===== src/rtl/ltc2308_responder.sv =====
`default_nettype none
// ============================================================================
// Module   : ltc2308_responder
// Brief    : Emulates the far end of an LTC2308 SPI link, returning per-channel
//            12-bit values with the part's pipelined channel selection.
// Revision : 1.0
// ============================================================================
module ltc2308_responder #(
    parameter int CONV_CYCLES = 80
) (
    input  logic        clk,
    input  logic        reset,
    input  logic        convst,
    input  logic        sck,
    input  logic        sdi,
    output logic        sdo,
    input  logic [95:0] chan_data,
    output logic        busy,
    output logic [5:0]  cfg_active,
    output logic        frame_err
);

    localparam logic [1:0] c_st_idle  = 2'd0;
    localparam logic [1:0] c_st_conv  = 2'd1;
    localparam logic [1:0] c_st_shift = 2'd2;
    localparam logic [5:0] c_cfg_rst  = 6'b100010;
    localparam logic [9:0] c_cnt_last = 10'(CONV_CYCLES - 1);

    logic [1:0]  r_state;
    logic        r_convst_s1, r_convst_s2, r_convst_d;
    logic        r_sck_s1, r_sck_s2, r_sck_d;
    logic        r_sdi_s1, r_sdi_s2;
    logic [9:0]  r_cnt;
    logic [2:0]  r_rx;
    logic [3:0]  r_tx;
    logic [11:0] r_shift;
    logic [5:0]  r_cfg_shift;
    logic [5:0]  r_cfg_next;

    logic        w_convst_rise, w_sck_rise, w_sck_fall;
    logic [2:0]  w_ch;
    logic [11:0] w_raw, w_result;
    logic [5:0]  w_cfg_upd;

    assign w_convst_rise = r_convst_s2 & ~r_convst_d;
    assign w_sck_rise    = r_sck_s2 & ~r_sck_d;
    assign w_sck_fall    = ~r_sck_s2 & r_sck_d;

    // Channel index is {S1,S0,O/S}; S/D does not alter the mapping.
    assign w_ch = {cfg_active[3], cfg_active[2], cfg_active[4]};

    always_comb begin
        w_raw = 12'd0;
        for (int k = 0; k < 8; k++) begin
            if (w_ch == 3'(k)) w_raw = chan_data[12*k +: 12];
        end
    end

    assign w_result  = w_raw ^ {~cfg_active[1], 11'd0};
    assign w_cfg_upd = (r_rx == 3'd6) ? r_cfg_shift : r_cfg_next;

    always_ff @(posedge clk) begin
        if (reset) begin
            r_state     <= c_st_idle;
            r_convst_s1 <= 1'b0;
            r_convst_s2 <= 1'b0;
            r_convst_d  <= 1'b0;
            r_sck_s1    <= 1'b0;
            r_sck_s2    <= 1'b0;
            r_sck_d     <= 1'b0;
            r_sdi_s1    <= 1'b0;
            r_sdi_s2    <= 1'b0;
            r_cnt       <= 10'd0;
            r_rx        <= 3'd0;
            r_tx        <= 4'd0;
            r_shift     <= 12'd0;
            r_cfg_shift <= 6'd0;
            r_cfg_next  <= c_cfg_rst;
            cfg_active  <= c_cfg_rst;
            sdo         <= 1'b0;
            busy        <= 1'b0;
            frame_err   <= 1'b0;
        end else begin
            r_convst_s1 <= convst;
            r_convst_s2 <= r_convst_s1;
            r_convst_d  <= r_convst_s2;
            r_sck_s1    <= sck;
            r_sck_s2    <= r_sck_s1;
            r_sck_d     <= r_sck_s2;
            r_sdi_s1    <= sdi;
            r_sdi_s2    <= r_sdi_s1;

            case (r_state)
                c_st_idle: begin
                    sdo  <= 1'b0;
                    busy <= 1'b0;
                    if (w_convst_rise) begin
                        r_state    <= c_st_conv;
                        cfg_active <= r_cfg_next;
                        r_cnt      <= 10'd0;
                        busy       <= 1'b1;
                    end
                end
                c_st_conv: begin
                    sdo <= 1'b0;
                    if (w_convst_rise || w_sck_rise || w_sck_fall) frame_err <= 1'b1;
                    if (r_cnt == c_cnt_last) begin
                        r_shift <= w_result;
                        sdo     <= w_result[11];
                        r_rx    <= 3'd0;
                        r_tx    <= 4'd0;
                        busy    <= 1'b0;
                        r_state <= c_st_shift;
                    end else begin
                        r_cnt <= r_cnt + 10'd1;
                    end
                end
                c_st_shift: begin
                    // A frame-ending convst wins over any sck edge in the same cycle.
                    if (w_convst_rise) begin
                        if (r_rx != 3'd6) frame_err <= 1'b1;
                        r_cfg_next <= w_cfg_upd;
                        cfg_active <= w_cfg_upd;
                        r_cnt      <= 10'd0;
                        busy       <= 1'b1;
                        sdo        <= 1'b0;
                        r_state    <= c_st_conv;
                    end else begin
                        if (w_sck_rise && r_rx < 3'd6) begin
                            r_cfg_shift <= {r_cfg_shift[4:0], r_sdi_s2};
                            r_rx        <= r_rx + 3'd1;
                        end
                        if (w_sck_fall && r_tx < 4'd12) begin
                            r_tx    <= r_tx + 4'd1;
                            r_shift <= {r_shift[10:0], 1'b0};
                            sdo     <= r_shift[10];
                        end
                    end
                end
                default: begin
                    r_state <= c_st_idle;
                    sdo     <= 1'b0;
                    busy    <= 1'b0;
                end
            endcase
        end
    end

endmodule
`default_nettype wire


===== config.mk =====
export PLATFORM = ihp-sg13g2
export DESIGN_NAME = ltc2308_responder
export DESIGN_NICKNAME = d
export VERILOG_FILES = /design/src/rtl/ltc2308_responder.sv
export SDC_FILE = /design/constraint.sdc
export NUM_CORES = 1
export LEC_CHECK = 0
export BUFFER_PORTS_ARGS = -buffer_cell sg13g2_buf_4
export CAP_MARGIN = 20
export CELL_PAD_IN_SITES_DETAIL_PLACEMENT = 1
export CELL_PAD_IN_SITES_GLOBAL_PLACEMENT = 2
export CORE_MARGIN = 20
export CORE_UTILIZATION = 30
export CTS_BUF_LIST = sg13g2_buf_8
export DETAILED_ROUTE_END_ITERATION = 10
export PLACE_DENSITY = 0.76
export SLEW_MARGIN = 15
export SYNTH_ARGS = -nofsm -noshare
export SYNTH_HDL_FRONTEND = slang
export SYNTH_SLANG_ARGS = --single-unit

===== constraint.sdc =====
create_clock -name clk -period 1.4 [get_ports clk]
set_input_delay 0.21 -clock clk [delete_from_list [all_inputs] [get_ports clk]]
set_output_delay 0.21 -clock clk [all_outputs]
set_load 0.01 [all_outputs]

==> summary.md, run 1 <==
| Metric | Value |
|---|---|
| Fin crit period | `1.36 ns` |
| CP startpoint kind | `flip-flop` |
| Top delay family on crit path | `simple AND/OR/NAND/NOR gates` |
| Routability cong. | `0.492` |
| Drt total wl | `19.3 mm` |
| Top cell by count, worst path | `or4_1` |
| Pre-CTS WS | `-0.0283 ns` |
| IO Count | `110` |
| GRT Total Usage | `0.0718` |
| Die area | `36800 um^2` |
| Layout cell share with drive strength beyond 1 | `0.224` |
| Placed Instances | `638` |
| Crit-path slowest cell | `or4_1` |
| Dpl hpwl | `16.1 mm` |
| Num CTS Buffers | `17` |
| Initial antenna violation count | `0` |
| Die width | `192 um` |
| Max_slew headroom | `0.878` |
| Setup violators final | `0` |
| Core Util, Final | `0.431` |
| Placement row count | `39` |
| Failing checks | `max-fanout violations` |
| CTS tree | `done` |
| Pins over their fanout limit | `1` |
| Vias in the first global route | `3961` |
| DRC errors left | `0` |
| CP peak stage delay | `0.24 ns` |
| Synth top area cells | `dfrbpq_1 (42%), mux2_1 (8.9%), a21oi_1 (6.2%)` |
| Buf/Inv on CP | `2` |
| Routed wl Metal3 | `6.98 mm` |
| Most frequent cell after synthesis | `dfrbpq_1` |
| Post-Syn Area | `6910 um^2` |
| Max-slew violations | `0` |
| WL/cell | `28.8 um` |
| Core ar. | `22300 um^2` |
| Post-DRT Antenna Nets | `0` |
| Initial DRC Count | `219` |
| Count of buffers from port buffering | `109` |
| Worst Skew | `0.00629 ns` |
| R2R cell count | `7` |
| Clk slew on worst S/H paths | `0.03 ns` |
| Post-Synthesis Mean Instance Area | `15.3 um^2` |
| Final Instance Area | `9600 um^2` |
| Worst setup margin | `0.0397 ns` |
| Initial Util | `0.310` |
| Routed Metal2 length | `11.8 mm` |
| Post-synth top area cell | `dfrbpq_1` |
| Clk buf depth | `2` |
| Pwr/cell area | `417 nW/um^2` |
| Max-cap viol count | `0` |
| Crit Path Category | `reg -> reg` |
| Clock sinks | `59` |
| Outcome | `complete, but fails checks` |
| WP data required | `1.51 ns` |
| Tightest Hold Check Type | `in -> reg` |
| Placed Area | `9040 um^2` |
| Crit-path cells | `or4_1, or4_1, o21ai_1, buf_2, buf_1, nand4_1, mux2_1` |
| Worst Tran Pin Value | `0.305 ns` |
| Crit path depth | `7` |
| Detailed Routing Iterations Pass 1 | `4` |
| Synth cell count leaders | `dfrbpq_1 (59), nand2_1 (50), a21oi_1 (47)` |
| Sequential area share after synthesis | `0.418` |
| Netlist cell types | `32` |
| Global-route wire length before repair | `29.1 mm` |
| Hold path depth | `2` |
| Antenna Cells | `0` |
| Tap Count | `0` |
| Die H | `192 um` |
| Filler-free cell count of the finished design | `671` |
| Gr ovfl total | `0` |
| Synth top area share | `0.418` |
| Post-synth top flop | `dfrbpq_1` |
| P&R area growth vs syn | `38.9%` |
| CTS H-tree lvls | `4` |
| CP Max Fanout | `4` |
| Nets | `769` |
| Largest net degree at the start of global routing | `17` |
| Worst EP arrival | `1.47 ns` |
| Yosys reg bits | `59` |
| Syn. warnings | `1` |
| RSZ-0062 raised after global routing | `yes` |
| WL Metal4 | `512 um` |
| Vias/cell | `5.55` |
| Routed vias | `3727` |
| Worst VDD drop | `5.37 mV` |
| P_leak | `794 nW` |
| CP Capture Type | `flip-flop` |
| Cell count after synthesis | `453` |
| Clock tree root driver cell | `buf_8` |
| Achievable frequency | `735 MHz` |
| Final period util | `0.972` |
| Clock latency at the later pin of the worst-skew pair | `0.23 ns` |
| Setup TNS | `0 ns` |
| Final hold vios | `0` |
[per-layer routing]
metal   share of wire  GRT usage
Metal5              0          0
Metal4          0.026          0
Metal3           0.36     0.0926
Metal2           0.61      0.208
[flip-flops by register name (all words and copies together), names as in the netlist, 2 cells and up]
signal       cells
cfg_active       6
r_cfg_shift      6
r_cfg_next       6
r_tx             4
r_state          2
r_shift         11
r_cnt           10
r_rx             3
[cells in the final DEF (no fill, tap or decap), types with 10 or more instances in the layout]
cell type,instances
a21oi_1,47
a22oi_1,15
and2_1,13
buf_1,51
buf_2,10
buf_4,109
buf_8,22
dfrbpq_1,53
inv_1,18
mux2_1,34
nand2_1,49
nand2b_1,17
nand3_1,22
nand4_1,13
nor2_1,34
nor2b_1,24
o21ai_1,28
tiehi,59
[repair_timing]
| action | CTS | global route |
|---|---|---|
| pin swaps | 1 | 9 |
| setup endpoints to repair | 8 | 17 |
| hold buffers | 0 | 0 |
| setup buffers | 1 | 10 |
| gates cloned | 0 | 0 |
| resized for setup | 0 | 11 |
[metrics by stage]
step / hold WS [ns] / total power [mW]
6_report: 0.136 / 4.00
5_1_grt: 0.115 / 4.14
4_1_cts: 0.122 / 4.03
3_5_place_dp: 0.253 / 2.61
3_3_place_gp: 0.249 / 2.61
2_1_floorplan: 0.246 / 2.42
[cell families after synthesis]
| kind of cell | share of synthesized area |
|---|---|
| and+or+nand+nor | 0.250 |
| AOI/OAI and AO/OA | 0.146 |
| DFF | 0.418 |
| buffers and inverters | 0.0586 |
| muxes | 0.117 |
| xor gates and xnor gates | 0.00840 |
| other | 0.00105 |
[area by class of cell]
| cell class | instances | area (um^2) |
|---|---|---|
| fillers | 1571 | 12700 |
| flip-flops and latches | 59 | 2900 |
| clock inverters | 5 | 27.2 |
| clock buffers | 17 | 401 |
| repair buffers | 175 | 2160 |
| multi-input cells | 343 | 3610 |
| inverters | 13 | 70.8 |
| tie cells | 59 | 428 |
[final timing paths]
check / from / end / slack (ns)
max: r_cnt[9] / r_tx[2] / 0.04
min: convst / r_convst_s1 / 0.14
max reg2reg: r_cnt[9] / r_tx[2] / 0.04
min reg2reg: r_convst_s1 / r_convst_s2 / 0.26
[power by group]
part           switching [mW]  internal [mW]
logic                   0.111          0.189
registers             0.00764           2.29
clock network           0.514          0.891
[worst register-to-register path: cells and delay by family, from the launching register on]
family / cells / stage delay (ns)
compound gates: 1 / 0.10
simple gates: 3 / 0.58
buf+inv: 2 / 0.23
flops: 1 / 0.18
mux: 1 / 0.16
No activity file was read; power rests on OpenSTA's default activity.
==> inputs of run 2 (changes only) <==
- ABC_AREA: not set -> 1
- PLACE_DENSITY: 0.76 -> 0.8
==> summary.md, run 2 <==
| Metric | Value |
|---|---|
| Outcome | `complete, but fails checks` |
| Failing checks | `max-fanout violations` |
| Largest regs | `r_shift x11, r_cnt x10` |
| Synth cell count leaders | `nand2_1 (117), dfrbpq_1 (59), nor2_1 (48)` |
| Sequential area share after synthesis | `0.438 (+0.0196)` |
| Final hold vios | `0 (unchanged)` |
| Num CTS Buffers | `17 (unchanged)` |
| Post-Syn Area | `6600 um^2 (-4.5%)` |
| Worst EP arrival | `1.38 ns (-0.09 ns)` |
| Max_slew headroom | `0.887 (+0.00838)` |
| Vias/cell | `5.11 (-7.9%)` |
| Fillers | `1588 (+1.1%)` |
| Worst Tran Pin Value | `0.284 ns (-0.0210 ns)` |
| Post-DRT Antenna Nets | `0 (unchanged)` |
| CTS H-tree lvls | `4 (unchanged)` |
| Clk slew on worst S/H paths | `0.03 ns (about the same)` |
| Die H | `188 um (-1.8%)` |
| Clock tree root driver cell | `buf_8` |
| Hold path depth | `2 (unchanged)` |
| Die area | `35500 um^2 (-3.6%)` |
| Netlist cell types | `27 (-16%)` |
| Hold path startpoint | `sck` |
| Pins over their fanout limit | `1 (unchanged)` |
| IO Count | `110 (unchanged)` |
| Cell count after synthesis | `507 (+12%)` |
| Routed vias | `3697 (-0.80%)` |
| Synth top area cells | `dfrbpq_1 (44%), nand2_1 (13%), a21oi_1 (6.5%)` |
| Most common cell after layout, fill and taps aside | `nand2_1` |
| CP startpoint | `cfg_active[2]` |
| P_leak | `729 nW (-8.2%)` |
| Count of buffers from port buffering | `109 (unchanged)` |
| Largest net degree at the start of global routing | `17 (unchanged)` |
| Initial Util | `0.311 (+0.000781)` |
| Syn. warnings | `1 (unchanged)` |
| Max-cap viol count | `0 (unchanged)` |
| Overall Power | `3.96 mW (-0.98%)` |
| Largest register FFs | `11 (unchanged)` |
| Dpl hpwl | `16.0 mm (-0.49%)` |
| Multi-input logic area | `3270 um^2 (-9.6%)` |
| Routability cong. | `0.608 (+24%)` |
| Vias in the first global route | `4182 (+5.6%)` |
| Yosys reg bits | `59 (unchanged)` |
| Filler-free cell count of the finished design | `723 (+7.7%)` |
| Routed wl Metal3 | `8.98 mm (+29%)` |
| WL Metal4 | `17 um (-97%)` |
| Setup violators final | `0 (unchanged)` |
| CP Capture Type | `flip-flop` |
| Post-synth top area cell | `dfrbpq_1` |
| Routed Metal2 length | `9.63 mm (-19%)` |
| Reg with most FFs | `r_shift` |
| Most frequent cell after synthesis | `nand2_1` |
| WP data required | `1.49 ns (-0.02 ns)` |
| Antenna Cells | `0 (unchanged)` |
| Synth top area share | `0.438 (+0.0196)` |
| Max-slew violations | `0 (unchanged)` |
| CTS tree | `done` |
| Nets | `821 (+6.8%)` |
| Worst VDD drop | `12.7 mV (+140%)` |
| Clk buf depth | `2 (unchanged)` |
| Drt total wl | `18.6 mm (-3.7%)` |
| Placed Area | `8780 um^2 (-2.9%)` |
| DRC errors left | `0 (unchanged)` |
| P&R area growth vs syn | `39.9%` |
| Commonest non-fill, non-tap cells in the layout | `nand2_1 (117), buf_4 (110), dfrbpq_1 (59), tiehi (59), nor2_1 (48)` |
| Gr ovfl total | `0 (unchanged)` |
| Crit Path Category | `reg -> reg` |
| Achievable frequency | `774 MHz (+5.3%)` |
| Highest Signal Layer | `Metal4` |
| R2R cell count | `10 (+3)` |
| CP Max Fanout | `8 (+4)` |
| Final Instance Area | `9240 um^2 (-3.8%)` |
| Register area | `2890 um^2 (-0.38%)` |
| Clock sinks | `59 (unchanged)` |
| CP startpoint kind | `flip-flop` |
| Placed Instances | `700 (+9.7%)` |
| Pwr/cell area | `429 nW/um^2 (+2.9%)` |
| Die width | `188 um (-1.8%)` |
| Worst flop-to-flop path startpoint | `cfg_active[2]` |
| GRT Total Usage | `0.0720 (+0.000195)` |
| Post-Synthesis Mean Instance Area | `13.0 um^2 (-15%)` |
| Global-route wire length before repair | `29.0 mm (-0.32%)` |
| Initial DRC Count | `128 (-42%)` |
| Clock latency at the later pin of the worst-skew pair | `0.22 ns (about the same)` |
| Placement row count | `38 (-2.6%)` |
| Layout cell share with drive strength beyond 1 | `0.216 (-0.00778)` |
| Detailed Routing Iterations Pass 1 | `4 (unchanged)` |
| Tap Count | `0 (unchanged)` |
| Final period util | `0.922 (-0.0493)` |
| Tightest Hold Check Type | `in -> reg` |
| Fin crit period | `1.29 ns (-0.0690 ns)` |
| Initial antenna violation count | `0 (unchanged)` |
| Worst Skew | `0.00633 ns (+0.0000401 ns)` |
| Post-synth top flop | `dfrbpq_1` |
| CTS Hold Bufs | `0 (unchanged)` |
| WL/cell | `25.8 um (-11%)` |
| Core ar. | `21200 um^2 (-4.7%)` |
run 2: changes by cell type in the layout (fill, tap and decap cells not counted), moves of 6 or more:
cell	previous run	this run
buf_1	51	38
dfrbpq_1	53	59
a221oi_1	9	0
and2_1	13	1
nor2_1	34	48
mux2_1	34	0
nor2b_1	24	39
dfrbpq_2	6	0
nand3_1	22	47
a22oi_1	15	8
nand4_1	13	2
inv_1	18	42
nand2_1	49	117
run 2: repair_timing:
item,4_1_cts,5_1_grt
setup buffers,0,2
gates resized for setup,0,5
endpoints found under the setup margin,0,11
run 2: path summary, 6_finish.rpt:
check                to  slack [ns]
max          r_shift[6]        0.11
min            r_sck_s1        0.14
max reg2reg  r_shift[6]        0.11
min reg2reg    r_sck_s2        0.26
run 2: logic make-up after synthesis:
| family | share of synthesized area |
|---|---|
| AND/OR/NAND/NOR | 0.372 |
| AO/OA/AOI/OAI | 0.119 |
| buffers and inverters | 0.0684 |
| flip-flops | 0.438 |
| XOR/XNOR | 0.00220 |
| other | 0.00110 |
run 2: area by class of cell:
class | count | area share
Multi-Input combinational cell | 383 | 0.354
Sequential cell | 59 | 0.313
Timing Repair Buffer | 158 | 0.214
Tie cell | 59 | 0.0464
Clock buffer | 17 | 0.0434
Inverter | 42 | 0.0265
Clock inverter | 5 | 0.00295
run 2: per-stage QoR:
stage	setup WS (ns)	hold slack, ns	setup TNS (ns)	utilization
after floorplan	0.323	0.246	0	-
after global placement	0.146	0.250	0	0.413
after detailed placement	0.0419	0.254	0	0.413
after CTS	0.0227	0.124	0	0.434
after global routing	-0.00124	0.113	-0.00124	0.435
final	0.109	0.139	0	0.435
run 2: power by group:
part	switching [mW]	internal, mW
clock	0.514	0.891
sequential	0.00387	2.28
combinational	0.102	0.169
run 2: metal layers:
layer	GRT usage	vias to the layer above
Metal5	0	-
Metal4	0	0
Metal3	0.123	6
Metal2	0.170	1631
Metal1	-	2060
run 2: worst max-delay path, cell delays in order (launching register included):
cell	delay, ns
dfrbpq_1	0.23
buf_2	0.15
nor3_1	0.06
buf_2	0.14
buf_1	0.12
nand2_1	0.04
nand3_1	0.08
nor3_1	0.16
nor2_1	0.07
nor2b_1	0.08
nor2_1	0.04
==> inputs of run 3 (changes only) <==
- CORE_UTILIZATION: 30 -> 29
- CTS_BUF_LIST: sg13g2_buf_8 -> not set
- PLACE_DENSITY: 0.8 -> 0.78
- SETUP_SLACK_MARGIN: not set -> 0.02
==> summary.md, run 3 (same netlist as run 2, synthesis figures left out) <==
| Metric | Value |
|---|---|
| Initial antenna violation count | `0 (unchanged)` |
| Fillers | `1633 (+2.8%)` |
| WP data required | `1.57 ns (+0.08 ns)` |
| Largest regs | `r_shift x11, r_cnt x10` |
| CP startpoint kind | `flip-flop` |
| Antenna Cells | `0 (unchanged)` |
| Final hold vios | `0 (unchanged)` |
| Worst EP arrival | `1.41 ns (+0.03 ns)` |
| Post-DRT Antenna Nets | `0 (unchanged)` |
| P&R area growth vs syn | `47.8%` |
| Num CTS Buffers | `17 (unchanged)` |
| DRC errors left | `0 (unchanged)` |
| Max-slew violations | `0 (unchanged)` |
| CP Capture Type | `flip-flop` |
| Clock sinks | `59 (unchanged)` |
| Hold Path End | `r_sdi_s1` |
| Pwr/cell area | `503 nW/um^2 (+17%)` |
| Pins over their fanout limit | `1 (unchanged)` |
| Clock power frac | `0.480 (+0.125)` |
| Clk slew on worst S/H paths | `0.03 ns (about the same)` |
| CTS H-tree lvls | `4 (unchanged)` |
| Switching part of the total | `0.151 (-0.00553)` |
| CP Max Fanout | `7 (-1)` |
| Critical R2R Capture | `r_cfg_next[3]` |
| Nets | `834 (+1.6%)` |
| Die H | `191 um (+1.3%)` |
| Power share of the sequential group | `0.466 (-0.111)` |
| RSZ-0062 raised after global routing | `yes` |
| Global-route wire length before repair | `28.6 mm (-1.4%)` |
| Gr ovfl total | `0 (unchanged)` |
| Worst flop-to-flop path startpoint | `r_state[0]` |
| WL/cell | `25.5 um (-1.0%)` |
| Routed vias | `3830 (+3.6%)` |
| CP peak stage delay | `0.20 ns (-0.03 ns)` |
| Worst Tran Pin Value | `0.251 ns (-0.0326 ns)` |
| Crit-path cells | `inv_1, nand2_2, buf_2, nor3_2, inv_2, nor2_1, buf_1, o21ai_1, a21oi_1` |
| Core ar. | `22100 um^2 (+4.3%)` |
| Drt total wl | `18.8 mm (+0.75%)` |
| Detailed Routing Iterations Pass 1 | `4 (unchanged)` |
| Hold path depth | `2 (unchanged)` |
| Crit-path slowest cell | `buf_1` |
| Worst VDD drop | `20.6 mV (+63%)` |
| P_sw | `740 uW (+19%)` |
| Comb power frac | `0.054 (-0.014)` |
| Internal power | `4.17 mW (+25%)` |
| IO Count | `110 (unchanged)` |
| Achievable frequency | `808 MHz (+4.3%)` |
| Reg with most FFs | `r_shift` |
| Setup violators final | `0 (unchanged)` |
| Initial DRC Count | `153 (+20%)` |
| Tap Count | `0 (unchanged)` |
| Overall Power | `4.91 mW (+24%)` |
| Largest net degree at the start of global routing | `17 (unchanged)` |
| Die area | `36400 um^2 (+2.7%)` |
| Count of buffers from port buffering | `109 (unchanged)` |
| Fin crit period | `1.24 ns (-0.0532 ns)` |
| CTS Hold Bufs | `0 (unchanged)` |
| Max-cap viol count | `0 (unchanged)` |
| Die width | `191 um (+1.3%)` |
| Setup slack, reg-to-reg | `0.16 ns (+0.05 ns)` |
| P_leak | `768 nW (+5.3%)` |
| Vias/cell | `5.20 (+1.8%)` |
| Tightest Hold Check Type | `in -> reg` |
| Placement row count | `39 (+2.6%)` |
| Setup TNS | `0 ns (unchanged)` |
| Initial Util | `0.298 (-0.0128)` |
| Routability cong. | `0.579 (-4.8%)` |
| CTS tree | `done` |
| Multi-input logic area | `3300 um^2 (+1.1%)` |
| Final period util | `0.884 (-0.0380)` |
| Outcome | `complete, but fails checks` |
| Failing checks | `max-fanout violations` |
| Worst Skew | `0.00977 ns (+0.00344 ns)` |
| Hold path startpoint | `sdi` |
| Commonest non-fill, non-tap cells in the layout | `nand2_1 (117), buf_4 (112), tiehi (59), dfrbpq_1 (58), buf_1 (48)` |
| Crit Path Category | `reg -> reg` |
| Layout cell share with drive strength beyond 1 | `0.227 (+0.0111)` |
| Most common cell after layout, fill and taps aside | `nand2_1` |
| Dpl hpwl | `15.8 mm (-1.5%)` |
| Max_slew headroom | `0.900 (+0.0130)` |
| Largest register FFs | `11 (unchanged)` |
| Clock tree root driver cell | `buf_8` |
| Register area | `2890 um^2 (about the same)` |
| R2R cell count | `9 (-1)` |
| GRT Total Usage | `0.0705 (-0.00148)` |
| Clock latency at the later pin of the worst-skew pair | `0.30 ns (+0.08 ns)` |
| Clk buf depth | `2 (unchanged)` |
| Vias in the first global route | `4186 (+0.096%)` |
[run 3: per-layer routing]
layer	track usage	wire [um]	up-vias
Metal1	-	-	2093
Metal2	0.167	9530	1715
Metal3	0.120	9140	22
Metal4	0	101	0
Metal5	0	0	-
[run 3: what timing repair did]
item,in CTS,in global routing
endpoints found under the hold margin,0,0
endpoints found under the setup margin,0,30
gates resized for setup,0,18
setup buffers,0,18
[run 3: final cells by class]
class	count	area share
clock buffer	17	0.0768
clock inverter	5	0.00279
inverter	42	0.0247
multi-input combinational	383	0.338
sequential	59	0.296
tie	59	0.0439
timing repair buffer	171	0.217
[run 3: critical path: cells and delay by family, from the launching register on]
| kind | cells | cell delay, ns |
|---|---|---|
| buffers and inverters | 4 | 0.47 |
| and+or+nand+nor | 3 | 0.31 |
| DFF | 1 | 0.18 |
| AOI/OAI and AO/OA | 2 | 0.17 |
[run 3: metrics by stage]
stage / instance area [um^2] / setup WS, ns / hold slack (ns) / cells / utilization
2_1_floorplan: 7020 / 0.323 / 0.246 / 565 / -
3_3_place_gp: 8730 / 0.0839 / 0.250 / 697 / 0.394
3_5_place_dp: 8730 / 0.0795 / 0.252 / 697 / 0.394
4_1_cts: 9500 / 0.0541 / 0.0542 / 719 / 0.429
5_1_grt: 9760 / 0.0258 / 0.0532 / 736 / 0.441
6_report: 9760 / 0.162 / 0.0704 / 736 / 0.441
[run 3: how the worst max path moves through the flow]
stage	start	endpoint	slack (ns)	cells past startpoint
after floorplan	cfg_active[2]	r_shift[2]	0.32	11
after global placement	cfg_active[2]	r_shift[1]	0.08	10
after detailed placement	cfg_active[2]	r_shift[1]	0.08	10
after CTS	cfg_active[2]	r_shift[1]	0.05	10
after global routing	cfg_active[4]	r_shift[1]	0.03	10
final	r_state[0]	r_cfg_next[3]	0.16	9
[run 3: power groups by stage]
| stage | Sequential, mW | Clock [mW] | Combinational, mW |
|---|---|---|---|
| final | 2.29 | 2.35 | 0.265 |
| after global routing | 2.29 | 2.47 | 0.292 |
| after CTS | 2.29 | 2.39 | 0.264 |
| after detailed placement | 2.31 | 0 | 0.262 |
| after global placement | 2.31 | 0 | 0.259 |
| after floorplan | 2.31 | 0 | 0.0825 |
